[src/rtl/avst_pkg.sv]
// Shared types and helpers for the Avalon-ST packet sanitizer.
package avst_pkg;

  typedef enum logic [1:0] {
    IDLE_S = 2'd0,
    PKT_S  = 2'd1,
    DROP_S = 2'd2
  } state_e;

  // True when adding inc to cnt would pass max_val; callers then pin the count at max_val.
  function automatic logic sat_would_exceed(input logic [63:0] cnt,
                                            input logic [63:0] inc,
                                            input logic [63:0] max_val);
    return (cnt + inc) > max_val;
  endfunction

endpackage

[src/rtl/sat_counter.sv]
// Event counter that sticks at all-ones instead of wrapping.
module sat_counter
  import avst_pkg::*;
#(
  parameter int CNT_WIDTH = 16,
  parameter int INC_WIDTH = 1
) (
  input  logic                 clk_i,
  input  logic                 rst_i,
  input  logic [INC_WIDTH-1:0] inc_i,
  output logic [CNT_WIDTH-1:0] cnt_o
);

  always_ff @(posedge clk_i or posedge rst_i) begin
    if (rst_i) begin
      cnt_o <= '0;
    end else if (sat_would_exceed(64'(cnt_o), 64'(inc_i), 64'({CNT_WIDTH{1'b1}}))) begin
      cnt_o <= '1;
    end else begin
      cnt_o <= cnt_o + CNT_WIDTH'(inc_i);
    end
  end

endmodule

[src/rtl/avst_pkt_sanitizer.sv]
// Avalon-ST framing sanitizer: forwards only 2..MAX_PKT_LEN word packets with clean SOP/EOP.
// state  | meaning
// IDLE_S | between packets, waiting for a SOP
// PKT_S  | packet open, its latest word sits in the hold register
// DROP_S | packet truncated, discarding words up to the original EOP
module avst_pkt_sanitizer
  import avst_pkg::*;
#(
  parameter int DWIDTH      = 16,
  parameter int MAX_PKT_LEN = 13,
  parameter int CNT_WIDTH   = 16
) (
  input  logic                 clk_i,
  input  logic                 rst_i,
  input  logic [DWIDTH-1:0]    snk_data_i,
  input  logic                 snk_startofpacket_i,
  input  logic                 snk_endofpacket_i,
  input  logic                 snk_valid_i,
  output logic                 snk_ready_o,
  output logic [DWIDTH-1:0]    src_data_o,
  output logic                 src_startofpacket_o,
  output logic                 src_endofpacket_o,
  output logic                 src_valid_o,
  input  logic                 src_ready_i,
  output logic [CNT_WIDTH-1:0] pkt_cnt_o,
  output logic [CNT_WIDTH-1:0] drop_cnt_o,
  output logic [CNT_WIDTH-1:0] trunc_cnt_o,
  output logic [CNT_WIDTH-1:0] unterm_cnt_o
);

  localparam int LEN_W = $clog2(MAX_PKT_LEN + 1);
  localparam logic [LEN_W-1:0] LEN_MAX = LEN_W'(MAX_PKT_LEN);
  localparam logic [LEN_W-1:0] LEN_ONE = LEN_W'(1);

  typedef struct packed {
    logic [DWIDTH-1:0] data;
    logic              sop;
    logic              eop;
  } word_t;

  state_e           state, state_nxt;
  word_t            hold, hold_nxt, in_word;
  logic             hold_valid, hold_valid_nxt;
  logic [LEN_W-1:0] len, len_nxt, len_inc;
  logic             out_free, accept, release_h, force_eop;
  logic [1:0]       drop_inc;
  logic             trunc_inc, unterm_inc, pkt_inc;

  assign out_free    = !src_valid_o || src_ready_i;
  assign snk_ready_o = out_free && !(hold_valid && hold.eop);
  assign accept      = snk_valid_i && snk_ready_o;
  assign in_word     = {snk_data_i, snk_startofpacket_i, snk_endofpacket_i};
  assign len_inc     = (len == LEN_MAX) ? len : len + LEN_ONE;
  assign pkt_inc     = src_valid_o && src_ready_i && src_endofpacket_o;

  always_comb begin
    state_nxt      = state;
    hold_nxt       = hold;
    hold_valid_nxt = hold_valid;
    len_nxt        = len;
    release_h      = 1'b0;
    force_eop      = 1'b0;
    drop_inc       = 2'd0;
    trunc_inc      = 1'b0;
    unterm_inc     = 1'b0;

    // A finished packet in hold leaves on its own; input stalls for that cycle.
    if (hold_valid && hold.eop && out_free) begin
      release_h      = 1'b1;
      hold_valid_nxt = 1'b0;
    end

    if (accept) begin
      case (state)
        PKT_S: begin
          if (in_word.sop) begin
            hold_valid_nxt = 1'b0;
            if (len == LEN_ONE) begin
              drop_inc = 2'd1;
            end else begin
              release_h  = 1'b1;
              force_eop  = 1'b1;
              unterm_inc = 1'b1;
            end
            // A SOP+EOP word here is a one-word packet and goes too.
            if (in_word.eop) begin
              drop_inc  = drop_inc + 2'd1;
              state_nxt = IDLE_S;
            end else begin
              hold_nxt       = in_word;
              hold_valid_nxt = 1'b1;
              len_nxt        = LEN_ONE;
            end
          end else begin
            release_h      = 1'b1;
            hold_nxt       = in_word;
            hold_valid_nxt = 1'b1;
            len_nxt        = len_inc;
            if (in_word.eop) begin
              state_nxt = IDLE_S;
            end else if (len_inc == LEN_MAX) begin
              hold_nxt.eop = 1'b1;
              trunc_inc    = 1'b1;
              state_nxt    = DROP_S;
            end
          end
        end
        default: begin
          if (in_word.sop && !in_word.eop) begin
            hold_nxt       = in_word;
            hold_valid_nxt = 1'b1;
            len_nxt        = LEN_ONE;
            state_nxt      = PKT_S;
          end else begin
            drop_inc = 2'd1;
            if (in_word.sop || in_word.eop) state_nxt = IDLE_S;
          end
        end
      endcase
    end
  end

  always_ff @(posedge clk_i or posedge rst_i) begin
    if (rst_i) begin
      state               <= IDLE_S;
      hold                <= '0;
      hold_valid          <= 1'b0;
      len                 <= '0;
      src_data_o          <= '0;
      src_startofpacket_o <= 1'b0;
      src_endofpacket_o   <= 1'b0;
      src_valid_o         <= 1'b0;
    end else begin
      state      <= state_nxt;
      hold       <= hold_nxt;
      hold_valid <= hold_valid_nxt;
      len        <= len_nxt;
      if (out_free) begin
        src_valid_o <= release_h;
        if (release_h) begin
          src_data_o          <= hold.data;
          src_startofpacket_o <= hold.sop;
          src_endofpacket_o   <= hold.eop || force_eop;
        end
      end
    end
  end

  sat_counter #(.CNT_WIDTH(CNT_WIDTH), .INC_WIDTH(1)) u_pkt_cnt (
    .clk_i(clk_i), .rst_i(rst_i), .inc_i(pkt_inc), .cnt_o(pkt_cnt_o)
  );

  sat_counter #(.CNT_WIDTH(CNT_WIDTH), .INC_WIDTH(2)) u_drop_cnt (
    .clk_i(clk_i), .rst_i(rst_i), .inc_i(drop_inc), .cnt_o(drop_cnt_o)
  );

  sat_counter #(.CNT_WIDTH(CNT_WIDTH), .INC_WIDTH(1)) u_trunc_cnt (
    .clk_i(clk_i), .rst_i(rst_i), .inc_i(trunc_inc), .cnt_o(trunc_cnt_o)
  );

  sat_counter #(.CNT_WIDTH(CNT_WIDTH), .INC_WIDTH(1)) u_unterm_cnt (
    .clk_i(clk_i), .rst_i(rst_i), .inc_i(unterm_inc), .cnt_o(unterm_cnt_o)
  );

endmodule

[config.mk]
export PLATFORM = ihp-sg13g2
export DESIGN_NAME = avst_pkt_sanitizer
export DESIGN_NICKNAME = d
export VERILOG_FILES = /design/src/rtl/avst_pkg.sv /design/src/rtl/sat_counter.sv /design/src/rtl/avst_pkt_sanitizer.sv
export SDC_FILE = /design/constraint.sdc
export NUM_CORES = 1
export LEC_CHECK = 0
export ABC_AREA = 1
export BUFFER_PORTS_ARGS = -buffer_cell sg13g2_buf_2
export CAP_MARGIN = 20
export CORE_MARGIN = 35
export CORE_UTILIZATION = 59
export CTS_CLUSTER_DIAMETER = 60
export DETAILED_ROUTE_END_ITERATION = 16
export GPL_TIMING_DRIVEN = 1
export PLACE_DENSITY = 0.87
export SLEW_MARGIN = 20
export SYNTH_ARGS = -nofsm -noshare
export SYNTH_HDL_FRONTEND = slang
export SYNTH_SLANG_ARGS = --single-unit
export TNS_END_PERCENT = 5
[constraint.sdc]
create_clock -name clk_i -period 4.3 [get_ports clk_i]
set_clock_uncertainty 0.2 [all_clocks]
set_input_delay 0.43 -clock clk_i [delete_from_list [all_inputs] [get_ports clk_i]]
set_output_delay 0.43 -clock clk_i [all_outputs]
set_load 0.1 [all_outputs]
; ---- After elaboration in Yosys (flattened, before gate mapping)
; Index checks and enable logic that the tools add are counted.
[classes]
n_reduce_logical = 18
magnitude_cmp = 4
addsub = 10
mux = 50
n_eq_ne = 7
[op_table]
columns = cell, n
row1 = "> comparator 64 x 16 -> 1 bit, second input constant", 4
row2 = 2-to-1 mux 18 bit, 4
row3 = 2-to-1 mux 16 bit, 4
row4 = adder 16 x 1 -> 17 bit, 3
row5 = adder 16 x 1 -> 16 bit, 3
row6 = 2-to-1 mux 2 bit, 14
row7 = 2-to-1 mux 1 bit, 23
row8 = 2-to-1 mux 4 bit, 5
row9 = adder 16 x 2 -> 17 bit, 1
row10 = adder 16 x 2 -> 16 bit, 1
row11 = "inequality test 3 bit, second input constant", 3
row12 = "== test 4 bit, second input constant", 2
row13 = logical AND 1 bit, 7
row14 = "adder 4 x 1 -> 4 bit, second input constant", 1
row15 = "== test 4 x 1 -> 1 bit, second input constant", 1
row16 = AND reduction 4 bit, 1
row17 = logical NOT 1 bit, 3
row18 = logical OR 1 bit, 3
row19 = AND reduction 3 bit, 1
row20 = nonzero test 3 bit, 1
row21 = "adder 2 x 1 -> 2 bit, second input constant", 1
row22 = "== test 2 x 1 -> 1 bit, second input constant", 1
row23 = AND reduction 2 bit, 1
row24 = nonzero test 2 bit, 1
[word_totals]
inputBits = 22
wordCells = 103
out_inout_bits = 84
reg_bits = 108

; ---- Logic depth before layout (Yosys ltp)
; Gate-level depths: netlist (run 1).
[depth]
depth_word = 13
mapped_depth = 25
ltp_nobuf = 24

; ---- Modules after synthesis
; From an unflattened synthesis (run 1), not the netlist that was laid out.
[unflattened]
cells_unflattened = 535
area_unflattened_um2 = 9140.9
[modules_own_cells]
columns = module, n_inst, seq_area_each_um2, cells_per_inst, area_per_inst_um2
row1 = sat_counter at u_pkt_cnt ..., 3, 783.8, 75, 1340.8
row2 = avst_pkt_sanitizer, 1, 2155.5, 231, 3759.4
row3 = sat_counter at u_drop_cnt, 1, 783.8, 79, 1359.0

; ---- Least setup slack after synthesis (run 1)
; No wires, ideal clock.
[synth_timing]
path_type = register to register
startpoint = register src_valid_o
endpoint = register u_pkt_cnt.cnt_o[11]
period_less_slack_ps = 2838
required_time_ps = 3971
path_stages_with_launch = 26
setup_slack_ps = 1462
path_buffers = 1
arrival_time_ps = 2509
setup_ps = 129
path_cell_list = dfrbpq_1 -> nand3_1 -> nor2_1 -> inv_1 -> nor2_1 -> inv_1 -> nor2_1 -> inv_1 -> nor2_2 -> inv_1 -> nor2_1 -> and2_1 -> nand2_1 -> nor2_1 -> and2_1 -> nand2_1 -> nor2b_1 -> nand2_1 -> nor2b_2 -> nand2_1 -> inv_1 -> nand2_1 -> inv_1 -> nand2_2 -> buf_4 -> o21ai_1
[synth_between]
elab_chain_len = 5
word_cells_on_any_way = 6
classes_between = add/sub: 2 / order compare: 1 / mux: 1 / reduce/logical: 2
[synth_lines]
columns = element, line
row1 = from (decl), avst_pkt_sanitizer.sv:23  ; output logic src_valid_o,
row2 = from (signal assigned), avst_pkt_sanitizer.sv:139  ; src_valid_o <= release_h;
row3 = logical AND 1 bit * (2 in series), avst_pkt_sanitizer.sv:54  ; assign pkt_inc = src_valid_o && src_ready_i && src_endofpacket_o;
row4 = adder 16 x 1 -> 17 bit, avst_pkg.sv:14  ; return (cnt + inc) > max_val;
row5 = > comparator 64 x 16 -> 1 bit, avst_pkg.sv:14
row6 = 2-to-1 mux 16 bit *, sat_counter.sv:17  ; end else if (sat_would_exceed(64'(cnt_o), 64'(inc_i), 64'({CNT_WIDTH{1'b1}}))) begin
row7 = to (signal assigned), sat_counter.sv:20  ; cnt_o <= cnt_o + CNT_WIDTH'(inc_i);
row8 = to (decl), sat_counter.sv:11  ; output logic [CNT_WIDTH-1:0] cnt_o
; Every way passes the cells marked *; elsewhere a longest branch is shown, timed or not.
; A chain may end at the register's enable or synchronous reset.

; ---- Final worst setup path (run 1)
[layout_timing]
startpoint = register src_endofpacket_o
endpoint = register u_pkt_cnt.cnt_o[10]
[layout_between]
elab_chain_len = 4
word_cells_on_any_way = 5
classes_between = add/sub: 2 / order compare: 1 / mux: 1 / reduce/logical: 1
[layout_lines]
columns = element, line
row1 = from (decl), avst_pkt_sanitizer.sv:22  ; output logic src_endofpacket_o,
row2 = from (signal assigned), avst_pkt_sanitizer.sv:143  ; src_endofpacket_o <= hold.eop || force_eop;
row3 = logical AND 1 bit *, avst_pkt_sanitizer.sv:54
row4 = adder 16 x 1 -> 17 bit, avst_pkg.sv:14
row5 = > comparator 64 x 16 -> 1 bit, avst_pkg.sv:14
row6 = 2-to-1 mux 16 bit *, sat_counter.sv:17
; Marked as above.

==> reports/qor.txt, run 1 <==
status: finished with violations
failing checks: fanout limit
first-pass GRT wire length: 24.65 mm
Reg clk slew, reported paths: 0.04 ns
share of layout cells above drive strength 1: 0.2688
Antenna diodes: 0
crit path kind: reg2reg
Reg2Reg Depth: 25
initial antenna violation count: 0
CTS tree: built
crit path max fanout: 8
die width: 190.8 um
VDD IR max: 6.723 mV
required time worst endpoint: 4.30 ns
Syn-to-layout area delta: 17.13%
Hold Path Origin: snk_data_i[15]
Leak: 317.3 nW
PwrDens: 340.0 nW/um2
Mapped Cells: 454
Post-Route WL: 16.08 mm
TAP cells: 0
final cell count without fillers: 599
Max Root-Sink Buffers: 2
Fmax: 330.0 MHz
crit start category: flop
Ports: 106
CP most frequent cell: inv_1
Final Setup Violations: 0
max-cap violations: 0
Max-Slew Margin vs Limit: 0.8962
Crit-path slowest cell: dfrbpq_1
root buf cell: buf_4
Die ar.: 36,410 um2
GRT Residual Overflow: 0
Total Routing Usage GR: 0.05958
final net count: 619
Fin. Hold Viols: 0
Starting Density: 0.6099
num rows: 31
Die Ht: 190.8 um
number of vias per cell: 5.733
H-tree levels: 4
Pre-Repair DR Iteration Count: 4
YS warnings: 1
Post-Place Cells: 578
Sink Count: 108
via count: 3,434
Slew @ Worst Pin: 0.2603 ns
DRC viols: 0
Avg Cell Area, Syn: 18.97 um2
R2R Setup Slk: 1.27 ns
CP peak stage delay: 0.21 ns
post-synthesis register bit count: 108
minimum clock period: 3.030 ns
PortBufs: 105
Yosys cell types: 25
worst hold stages: 2
worst min-delay path class: in2reg
Antenna Nets Post-Route: 0
reg-to-reg critical path startpoint: src_endofpacket_o
Detail Placement HPWL: 13.24 mm
CTS Buf Count: 17
final RePlAce weighted congestion: 0.5163
Arrival @ worst endpoint: 3.03 ns
period utilisation layout: 0.7047
worst-skew pair later-pin latency: 0.34 ns
sequential-to-total area share from yosys stat: 0.6144
max-fanout violation count: 1
unrepaired setup endpoints after global routing: no
largest net degree at the start of global routing: 17
hold buffers post-CTS: 0
# resized after CTS: 0
syn nets: 476
setup TNS: 0 ns
vias in the first global route: 3,549
CP Capture Type: flop
DR iter-0 viols: 161
area of the mapped netlist: 8611 um2
core box area: 14,120 um2
WHS Endpoint: hold[17]
DR WL/cell: 26.84 um
final slew viol count: 0
Post-CTS Setup Inserts: 0
reg-to-reg endpoint: u_pkt_cnt.cnt_o[10]
power breakdown:
group          internal, mW  switching (mW)
combinational         0.298           0.803
sequential             1.72           0.103
clock                 0.283           0.223
total                  2.30            1.13
cell families after synthesis:
| group | synth area share |
|---|---|
| simple gates | 0.1728 |
| flops | 0.6144 |
| buf+inv | 0.04614 |
| compound gates | 0.05499 |
| xor+xnor | 0.04214 |
| mux | 0.06953 |
stage by stage:
stage | instance area [um2] | utilization | worst slack (ns) | power, mW | hold slack [ns]
after floorplan | 8611 | - | 1.462 | 2.706 | 0.08002
after CTS | 10090 | 0.7144 | 1.305 | 3.461 | 0.07831
final | 10090 | 0.7144 | 1.270 | 3.429 | 0.09120
after global routing | 10090 | 0.7144 | 0.8573 | 3.562 | 0.05943
after detailed placement | 9673 | 0.6851 | 1.093 | 2.948 | 0.09454
after global placement | 9673 | 0.6851 | 1.210 | 2.923 | 0.08282
synthesized netlist by cell type (all sizes together):
master,count,area share
a21oi,10,0.011
inv,56,0.036
nor2b,13,0.017
dfrbpq,108,0.61
xor2,3,0.0051
nor2,59,0.054
nor3,5,0.0078
nand2,69,0.064
xnor2,22,0.037
and2,5,0.0053
and3,1,0.0015
nand2b,9,0.0095
o21ai,37,0.039
mux2,33,0.070
a221oi,2,0.0034
a21o,1,0.0015
buf,8,0.010
nand3,13,0.014
cell type report:
| cell class | instances | area, um2 |
|---|---|---|
| fill | 635 | 4032 |
| clock inverter | 4 | 21.77 |
| sequential | 108 | 5291 |
| timing repair buffer | 132 | 1149 |
| multi-input combinational | 282 | 2923 |
| clock buffer | 17 | 391.9 |
| inverter | 56 | 310.3 |
cells in the final DEF, fill, tap and decap left out, drive strengths merged, types with 3 or more instances in the layout:
cell / netlist / layout
nand2: 69 / 69
nor3: 5 / 5
nor2b: 13 / 13
nor2: 59 / 59
buf: 8 / 149
nand2b: 9 / 9
nand3: 13 / 13
inv: 56 / 60
mux2: 33 / 33
dfrbpq: 108 / 108
and2: 5 / 5
xnor2: 22 / 22
o21ai: 37 / 37
a21oi: 10 / 10
xor2: 3 / 3
flip-flops by register name, summed over array words and instances, names as in the netlist:
register,cells
hold,18
hold_valid,1
len,4
src_data_o,16
src_endofpacket_o,1
src_startofpacket_o,1
src_valid_o,1
state,2
u_drop_cnt.cnt_o,16
u_pkt_cnt.cnt_o,16
u_trunc_cnt.cnt_o,16
u_unterm_cnt.cnt_o,16
worst max-delay path by stage:
stage | start | end
after CTS | src_endofpacket_o | u_pkt_cnt.cnt_o[10]
after floorplan | src_valid_o | u_pkt_cnt.cnt_o[11]
after global placement | src_ready_i | u_trunc_cnt.cnt_o[9]
after detailed placement | src_ready_i | u_drop_cnt.cnt_o[8]
after global routing | src_valid_o | u_pkt_cnt.cnt_o[13]
final | src_endofpacket_o | u_pkt_cnt.cnt_o[10]
layer usage:
metal   routed length (um)  GRT usage  vias up
Metal5                   0          0        -
Metal4                 429          0        0
Metal3                6735    0.09092       60
Metal2                8915     0.1539     1557
Metal1                   -          -     1817
worst max-delay path: cells and delay by family, from the launching register on:
kind,cells,cell delay (ns)
buffers and inverters,7,0.56
and+or+nand+nor,17,1.87
AOI/OAI and AO/OA,1,0.07
DFF,1,0.21
No activity file was read; power rests on OpenSTA's default activity.
==> inputs of run 2 (changes only) <==
Settings changed: ABC_AREA 1 to 0, CORE_UTILIZATION 59 to 50, PLACE_DENSITY 0.87 to 0.78.
Clock period 4.3 ns to 2.7 ns, I/O delays scaled along.
==> run 2 against run 1 <==
  * The run still ends with fanout limit unresolved
  * Largest cell class unchanged
  * Global-route usage is 0.22 points lower
  * Critical endpoint is now u_unterm_cnt.cnt_o[2]
  * Sequential cell count is the same
  * Combinational power increased by 55%
  * Fmax grew 51%
  * Synthesized cell count is 8.1% higher
  * Power grew 58%
  * Via count up 17%
==> reports/qor.txt, run 2 <==
DRC viols: 0 (unchanged)
CTS tree: built
Max Root-Sink Buffers: 2 (unchanged)
Reg clk slew, reported paths: 0.04 ns (about the same)
Fin. Hold Viols: 0 (unchanged)
CTS Buf Count: 17 (unchanged)
CP delay by family, top: simple AND/OR/NAND/NOR gates
status: finished with violations
synth top area cells: dfrbpq_1 (56%), mux2_1 (8.7%), nand2_1 (3.9%)
number of vias per cell: 6.292 (+9.7%)
Total Routing Usage GR: 0.05738 (-0.002204)
share of the synthesized area in the top cell type: 0.5635 (-0.05092)
CP most frequent cell: nand4_1
crit path max fanout: 8 (unchanged)
leading register cell type out of synthesis: dfrbpq_1
Antenna Nets Post-Route: 0 (unchanged)
CP cell instances: nor2b_2 -> nand4_1 -> buf_1 -> nor4_2 -> nand4_1 -> o21ai_1
commonest cells in the netlist: dfrbpq_1 (108), nand2_1 (51), mux2_1 (45)
GRT Residual Overflow: 0 (unchanged)
crit start category: flop
Crit-path slowest cell: nand4_1
Antenna diodes: 0 (unchanged)
final cell count without fillers: 638 (+6.5%)
Worst Setup Slack, final: 0.6890 ns (-0.5809 ns)
PortBufs: 105 (unchanged)
Largest Register: hold
syn nets: 513 (+7.8%)
root buf cell: buf_4
Sink Count: 108 (unchanged)
vias in the first global route: 4,151 (+17%)
Final Setup Violations: 0 (unchanged)
top-count cell post-synth: dfrbpq_1
via count: 4,014 (+17%)
final slew viol count: 0 (unchanged)
largest net degree at the start of global routing: 17 (unchanged)
DR iter-0 viols: 217 (+35%)
setup TNS: 0 ns (unchanged)
commonest non-fill, non-tap cell in the layout: dfrbpq_1
post-synthesis register bit count: 108 (unchanged)
most frequent cells in the layout: dfrbpq_1 (108), buf_2 (105), nand2_1 (51)
share of layout cells above drive strength 1: 0.2085 (-0.06032)
YS warnings: 1 (unchanged)
Yosys cell types: 32 (+28%)
DR WL/cell: 29.49 um (+9.8%)
first-pass GRT wire length: 28.24 mm (+15%)
worst path buffer plus inverter count: 1 (-6)
Die Ht: 207.0 um (+8.5%)
H-tree levels: 4 (unchanged)
Detail Placement HPWL: 14.83 mm (+12%)
final RePlAce weighted congestion: 0.5520 (+6.9%)
area of the mapped netlist: 9390 um2 (+9.0%)
Post-Place Cells: 600 (+3.8%)
minimum clock period: 2.011 ns (-1.019 ns)
die width: 207.0 um (+8.5%)
Leak: 513.6 nW (+62%)
Starting Density: 0.5188 (-0.09115)
TAP cells: 0 (unchanged)
Post-CTS Setup Inserts: 0 (unchanged)
Fmax: 497.3 MHz (+51%)
Yosys top cell by area: dfrbpq_1
Die ar.: 42,860 um2 (+18%)
CP Capture Type: flop
PwrDens: 493.2 nW/um2 (+45%)
max-cap violations: 0 (unchanged)
core box area: 18,100 um2 (+28%)
failing checks: fanout limit
VDD IR max: 11.26 mV (+67%)
Ports: 106 (unchanged)
Post-Route WL: 18.81 mm (+17%)
Avg Cell Area, Syn: 19.12 um2 (+0.82%)
unrepaired setup endpoints after global routing: no
Pre-Repair DR Iteration Count: 4 (unchanged)
worst min-delay path class: in2reg
required time worst endpoint: 2.70 ns (-1.60 ns)
hold buffers post-CTS: 17 (+17)
max-fanout violation count: 1 (unchanged)
CP peak stage delay: 0.49 ns (+0.28 ns)
Arrival @ worst endpoint: 2.01 ns (-1.02 ns)
sequential-to-total area share from yosys stat: 0.5635 (-0.05092)
worst slack at placement: 0.6499 ns (-0.4436 ns)
Syn-to-layout area delta: 17.33%
max FFs per register: 18 (unchanged)
worst-skew pair later-pin latency: 0.34 ns (about the same)
# resized after CTS: 0 (unchanged)
Slew @ Worst Pin: 0.5276 ns (+0.2672 ns)
initial antenna violation count: 0 (unchanged)
period utilisation layout: 0.7448 (+0.04014)
Mapped Cells: 491 (+8.1%)
crit path kind: reg2reg
Total Power: 5.433 mW (+58%)
Hold Slack: 0.03335 ns (-0.05786 ns)
Max-Slew Margin vs Limit: 0.7896 (-0.1066)
num rows: 35 (+13%)
final net count: 658 (+6.3%)
run 2: changes by cell type after synthesis, sizes merged, moves of 8 or more:
cell | previous run | this run
nand4 | 0 | 21
buf | 8 | 29
xor2 | 3 | 13
a21oi | 10 | 22
or3 | 0 | 8
nor2 | 59 | 28
inv | 56 | 14
nand3 | 13 | 32
mux2 | 33 | 45
nand2 | 69 | 51
and4 | 0 | 16
xnor2 | 22 | 9
run 2: power by group:
group	switching, mW	internal (mW)	total, mW
Clock	0.373	0.452	0.825
Sequential	0.205	2.71	2.91
Combinational	1.23	0.467	1.70
run 2: layer usage:
layer / GRT usage / share of wire / wire (um) / vias up
Metal1: - / - / - / 2104
Metal2: 0.1417 / 0.54 / 10130 / 1864
Metal3: 0.09277 / 0.45 / 8415 / 46
Metal4: 0 / 0.014 / 266 / 0
Metal5: 0 / 0 / 0 / -
run 2: path summary, 6_finish.rpt:
path,from,to,slack (ns),cells after the start
worst max-delay path,state[0],u_unterm_cnt.cnt_o[2],0.69,6
worst min-delay path,src_ready_i,u_pkt_cnt.cnt_o[0],0.03,4
worst max register to register,state[0],u_unterm_cnt.cnt_o[2],0.69,6
worst min register to register,u_unterm_cnt.cnt_o[8],u_unterm_cnt.cnt_o[8],0.11,2
max in group asynchronous,rst_i,u_drop_cnt.cnt_o[6],1.57,5
min in group asynchronous,rst_i,hold[13],0.17,3
run 2: logic make-up (layout without fill, tap and decap cells):
kind of cell	count (synthesis)	in the layout	synth area share
AND/OR/NAND/NOR	210	210	0.2168
flip-flops	108	108	0.5635
AO/OA/AOI/OAI	63	63	0.06336
multiplexers	45	45	0.08696
buffers and inverters	43	190	0.03536
XOR/XNOR	22	22	0.03401
run 2: final cells by class:
cell class	count	area, um2
Clock buffer	17	391.9
Sequential cell	108	5291
Multi-Input combinational cell	340	3767
Inverter	14	76.20
Timing Repair Buffer	155	1470
Clock inverter	4	21.77
Fill cell	910	7082
run 2: stage by stage:
stage / utilization / area [um2]
after floorplan: - / 9390
after global placement: 0.5705 / 10330
after detailed placement: 0.5705 / 10330
after CTS: 0.6087 / 11020
after global routing: 0.6087 / 11020
final: 0.6087 / 11020
run 2: tightest hold or removal path, cell delays in order:
cell and delay (ns):
buf_2 0.07, nand3_1 0.04, nor2b_1 0.10, o21ai_1 0.06
==> inputs of run 3 (changes only) <==
Settings changed: ABC_AREA 0 to 1, CORE_UTILIZATION 50 to 49, PLACE_DENSITY 0.78 to 0.77.
Clock period 2.7 ns to 1.8 ns, I/O delays scaled along.
==> run 3 against run 2 <==
  * The run ends with fanout limit, setup timing unresolved
  * Register-to-register slack worse by 1.2 ns
  * First-iteration DRC count decreased by 34%
  * Non-clock buffer count grew 158
  * Clock power up 50%
  * Critical path type unchanged
==> reports/qor.txt, run 3 (same netlist as run 1, synthesis figures left out) <==
worst-skew pair later-pin latency: 0.34 ns (about the same)
switching share of power: 0.3350 (+0.002154)
Largest Register: hold
Crit-path slowest cell: dfrbpq_2
Metal2 WL: 11.13 mm (+9.9%)
VDD IR max: 9.352 mV (-17%)
crit path max fanout: 8 (unchanged)
final net count: 800 (+22%)
H-tree levels: 4 (unchanged)
Hold Path Origin: snk_endofpacket_i
num rows: 34 (-2.9%)
WHS Endpoint: state[0]
period utilisation layout: 1.292 (+0.5475)
DRC viols: 0 (unchanged)
Hold Slack: 0.01786 ns (-0.01549 ns)
Reg clk slew, reported paths: 0.04 ns (about the same)
crit path kind: reg2reg
Flop pwr share: 0.509 (-0.027)
Leak: 410.9 nW (-20%)
final RePlAce weighted congestion: 0.5322 (-3.6%)
Antenna diodes: 0 (unchanged)
commonest non-fill, non-tap cell in the layout: buf_1
max FFs per register: 18 (unchanged)
die width: 202.6 um (-2.2%)
GRT Residual Overflow: 0 (unchanged)
required time worst endpoint: 1.80 ns (-0.90 ns)
Net Switching: 2.876 mW (+59%)
Max Root-Sink Buffers: 2 (unchanged)
Fin. Hold Viols: 0 (unchanged)
crit start category: flop
unrepaired setup endpoints after global routing: yes
worst slack at placement: -0.5759 ns (-1.226 ns)
worst hold stages: 6 (+2)
worst min-delay path class: in2reg
largest net degree at the start of global routing: 17 (unchanged)
status: finished with violations
via count: 4,028 (+0.35%)
share of layout cells above drive strength 1: 0.2949 (+0.08641)
Arrival @ worst endpoint: 2.33 ns (+0.32 ns)
Fmax: 429.9 MHz (-14%)
number of fill cells in the layout: 780 (-14%)
Ports: 106 (unchanged)
internal power: 5.710 mW (+58%)
vias in the first global route: 4,248 (+2.3%)
TAP cells: 0 (unchanged)
CTS Buf Count: 17 (unchanged)
minimum clock period: 2.326 ns (+0.3151 ns)
Reg2Reg Depth: 24 (+18)
Area after DPL: 10,540 um2 (+2.1%)
CP Capture Type: flop
Final Setup Violations: 64 (+64)
first-pass GRT wire length: 29.75 mm (+5.4%)
PwrDens: 723.0 nW/um2 (+47%)
max-cap violations: 0 (unchanged)
PortBufs: 105 (unchanged)
WL Metal3: 7.711 mm (-8.4%)
core box area: 17,030 um2 (-5.9%)
reg-to-reg critical path startpoint: hold[0]
Total Routing Usage GR: 0.06313 (+0.005754)
failing checks: fanout limit, setup timing
sequential cell area: 5296 um2 (+0.10%)
most frequent cells in the layout: buf_1 (167), buf_2 (116), dfrbpq_1 (105)
Post-Route WL: 19.44 mm (+3.3%)
max-fanout violation count: 1 (unchanged)
Max-Slew Margin vs Limit: 0.8988 (+0.1092)
WL Metal4: 593 um (+120%)
Die ar.: 41,030 um2 (-4.3%)
number of vias per cell: 5.164 (-18%)
CTS tree: built
Sink Count: 108 (unchanged)
R2R Setup Slk: -0.53 ns (-1.22 ns)
Antenna Nets Post-Route: 0 (unchanged)
root buf cell: buf_4
DR WL/cell: 24.92 um (-15%)
Starting Density: 0.5058 (-0.01304)
CP peak stage delay: 0.19 ns (-0.30 ns)
reg-to-reg endpoint: u_unterm_cnt.cnt_o[6]
Detail Placement HPWL: 14.35 mm (-3.3%)
Pre-Repair DR Iteration Count: 4 (unchanged)
Die Ht: 202.6 um (-2.2%)
post-layout instance area: 11,880 um2 (+7.8%)
initial antenna violation count: 0 (unchanged)
Worst Setup Slack, final: -0.5261 ns (-1.215 ns)
CP cell instances: nand2_2 -> nand3_1 -> buf_2 -> nor2_2 -> nand2b_1 -> nor2_2 -> nand2_2 -> nor2b_2 -> nand2_2 -> nor2b_2 -> nand2_2 -> buf_1 -> nor2b_2 -> nand2_2 -> nor2b_2 -> nand2_2 -> nor2b_2 -> nand2_2 -> nor2b_2 -> nand2_2 -> nor2b_2 -> nand2_2 -> buf_8 -> o21ai_1
DR iter-0 viols: 144 (-34%)
multi-input logic area: 3063 um2 (-19%)
Syn-to-layout area delta: 37.93%
final slew viol count: 0 (unchanged)
Slew @ Worst Pin: 0.2538 ns (-0.2738 ns)
Clock power frac: 0.145 (-0.007)
CP most frequent cell: nand2_2
top layer in use: Metal4
combinational share of power: 0.346 (+0.034)
==> run 3: changes by cell type in the layout (fill, tap and decap cells not counted), sizes merged, moves of 12 or more <==
cell	delta
a21oi	-12
and4	-16
buf	+155
inv	+42
mux2	-12
nand2	+18
nand3	-19
nand4	-21
nor2	+31
xnor2	+13
==> run 3: power groups by stage <==
stage               Clock [mW]  Sequential [mW]  Combinational (mW)
global route              1.36             4.42                3.13
detailed placement           0             4.39                2.87
global placement             0             4.35                2.82
finish                    1.24             4.37                2.97
CTS                       1.27             4.36                2.96
floorplan                    0             5.66               0.811
==> run 3: per-stage QoR <==
step	utilization	std cells	TNS, ns	total power [mW]
3_3_place_gp	0.6189	677	-25.43	7.163
5_1_grt	0.6976	780	-36.92	8.911
6_report	0.6976	780	-24.25	8.587
4_1_cts	0.6930	779	-22.40	8.595
3_5_place_dp	0.6189	677	-29.26	7.261
2_1_floorplan	-	454	-125.02	6.471
==> run 3: cell type report <==
| class | count | area share |
|---|---|---|
| Clock buffer | 17 | 0.03300 |
| Clock inverter | 4 | 0.001833 |
| Inverter | 56 | 0.02719 |
| Multi-Input combinational cell | 282 | 0.2579 |
| Sequential cell | 108 | 0.4459 |
| Timing Repair Buffer | 313 | 0.2342 |
==> run 3: worst max-delay path by stage <==
stage | from | to
after floorplan | src_valid_o | u_drop_cnt.cnt_o[13]
after global placement | src_ready_i | u_trunc_cnt.cnt_o[2]
after detailed placement | src_ready_i | u_trunc_cnt.cnt_o[2]
after CTS | len[0] | u_drop_cnt.cnt_o[3]
after global routing | hold[0] | u_unterm_cnt.cnt_o[6]
final | hold[0] | u_unterm_cnt.cnt_o[6]
==> run 3: what timing repair did <==
action	in CTS	in global routing
pin swaps	11	13
setup buffers	61	8
hold buffers	20	0
hold endpoints to repair	20	0
resized for setup	22	23
setup endpoints to repair	64	64
==> run 3: critical path: cells and delay by family (launching register included) <==
| family | cells | cell delay, ns |
|---|---|---|
| flip-flops | 1 | 0.19 |
| AO/OA/AOI/OAI | 1 | 0.05 |
| AND/OR/NAND/NOR | 20 | 1.45 |
| buffers and inverters | 3 | 0.32 |
==> run 3: per-layer routing <==
metal | GRT usage | vias to the layer above
Metal1 | - | 2183
Metal2 | 0.1633 | 1789
Metal3 | 0.09402 | 56
Metal4 | 0.002929 | 0
Metal5 | 0 | -
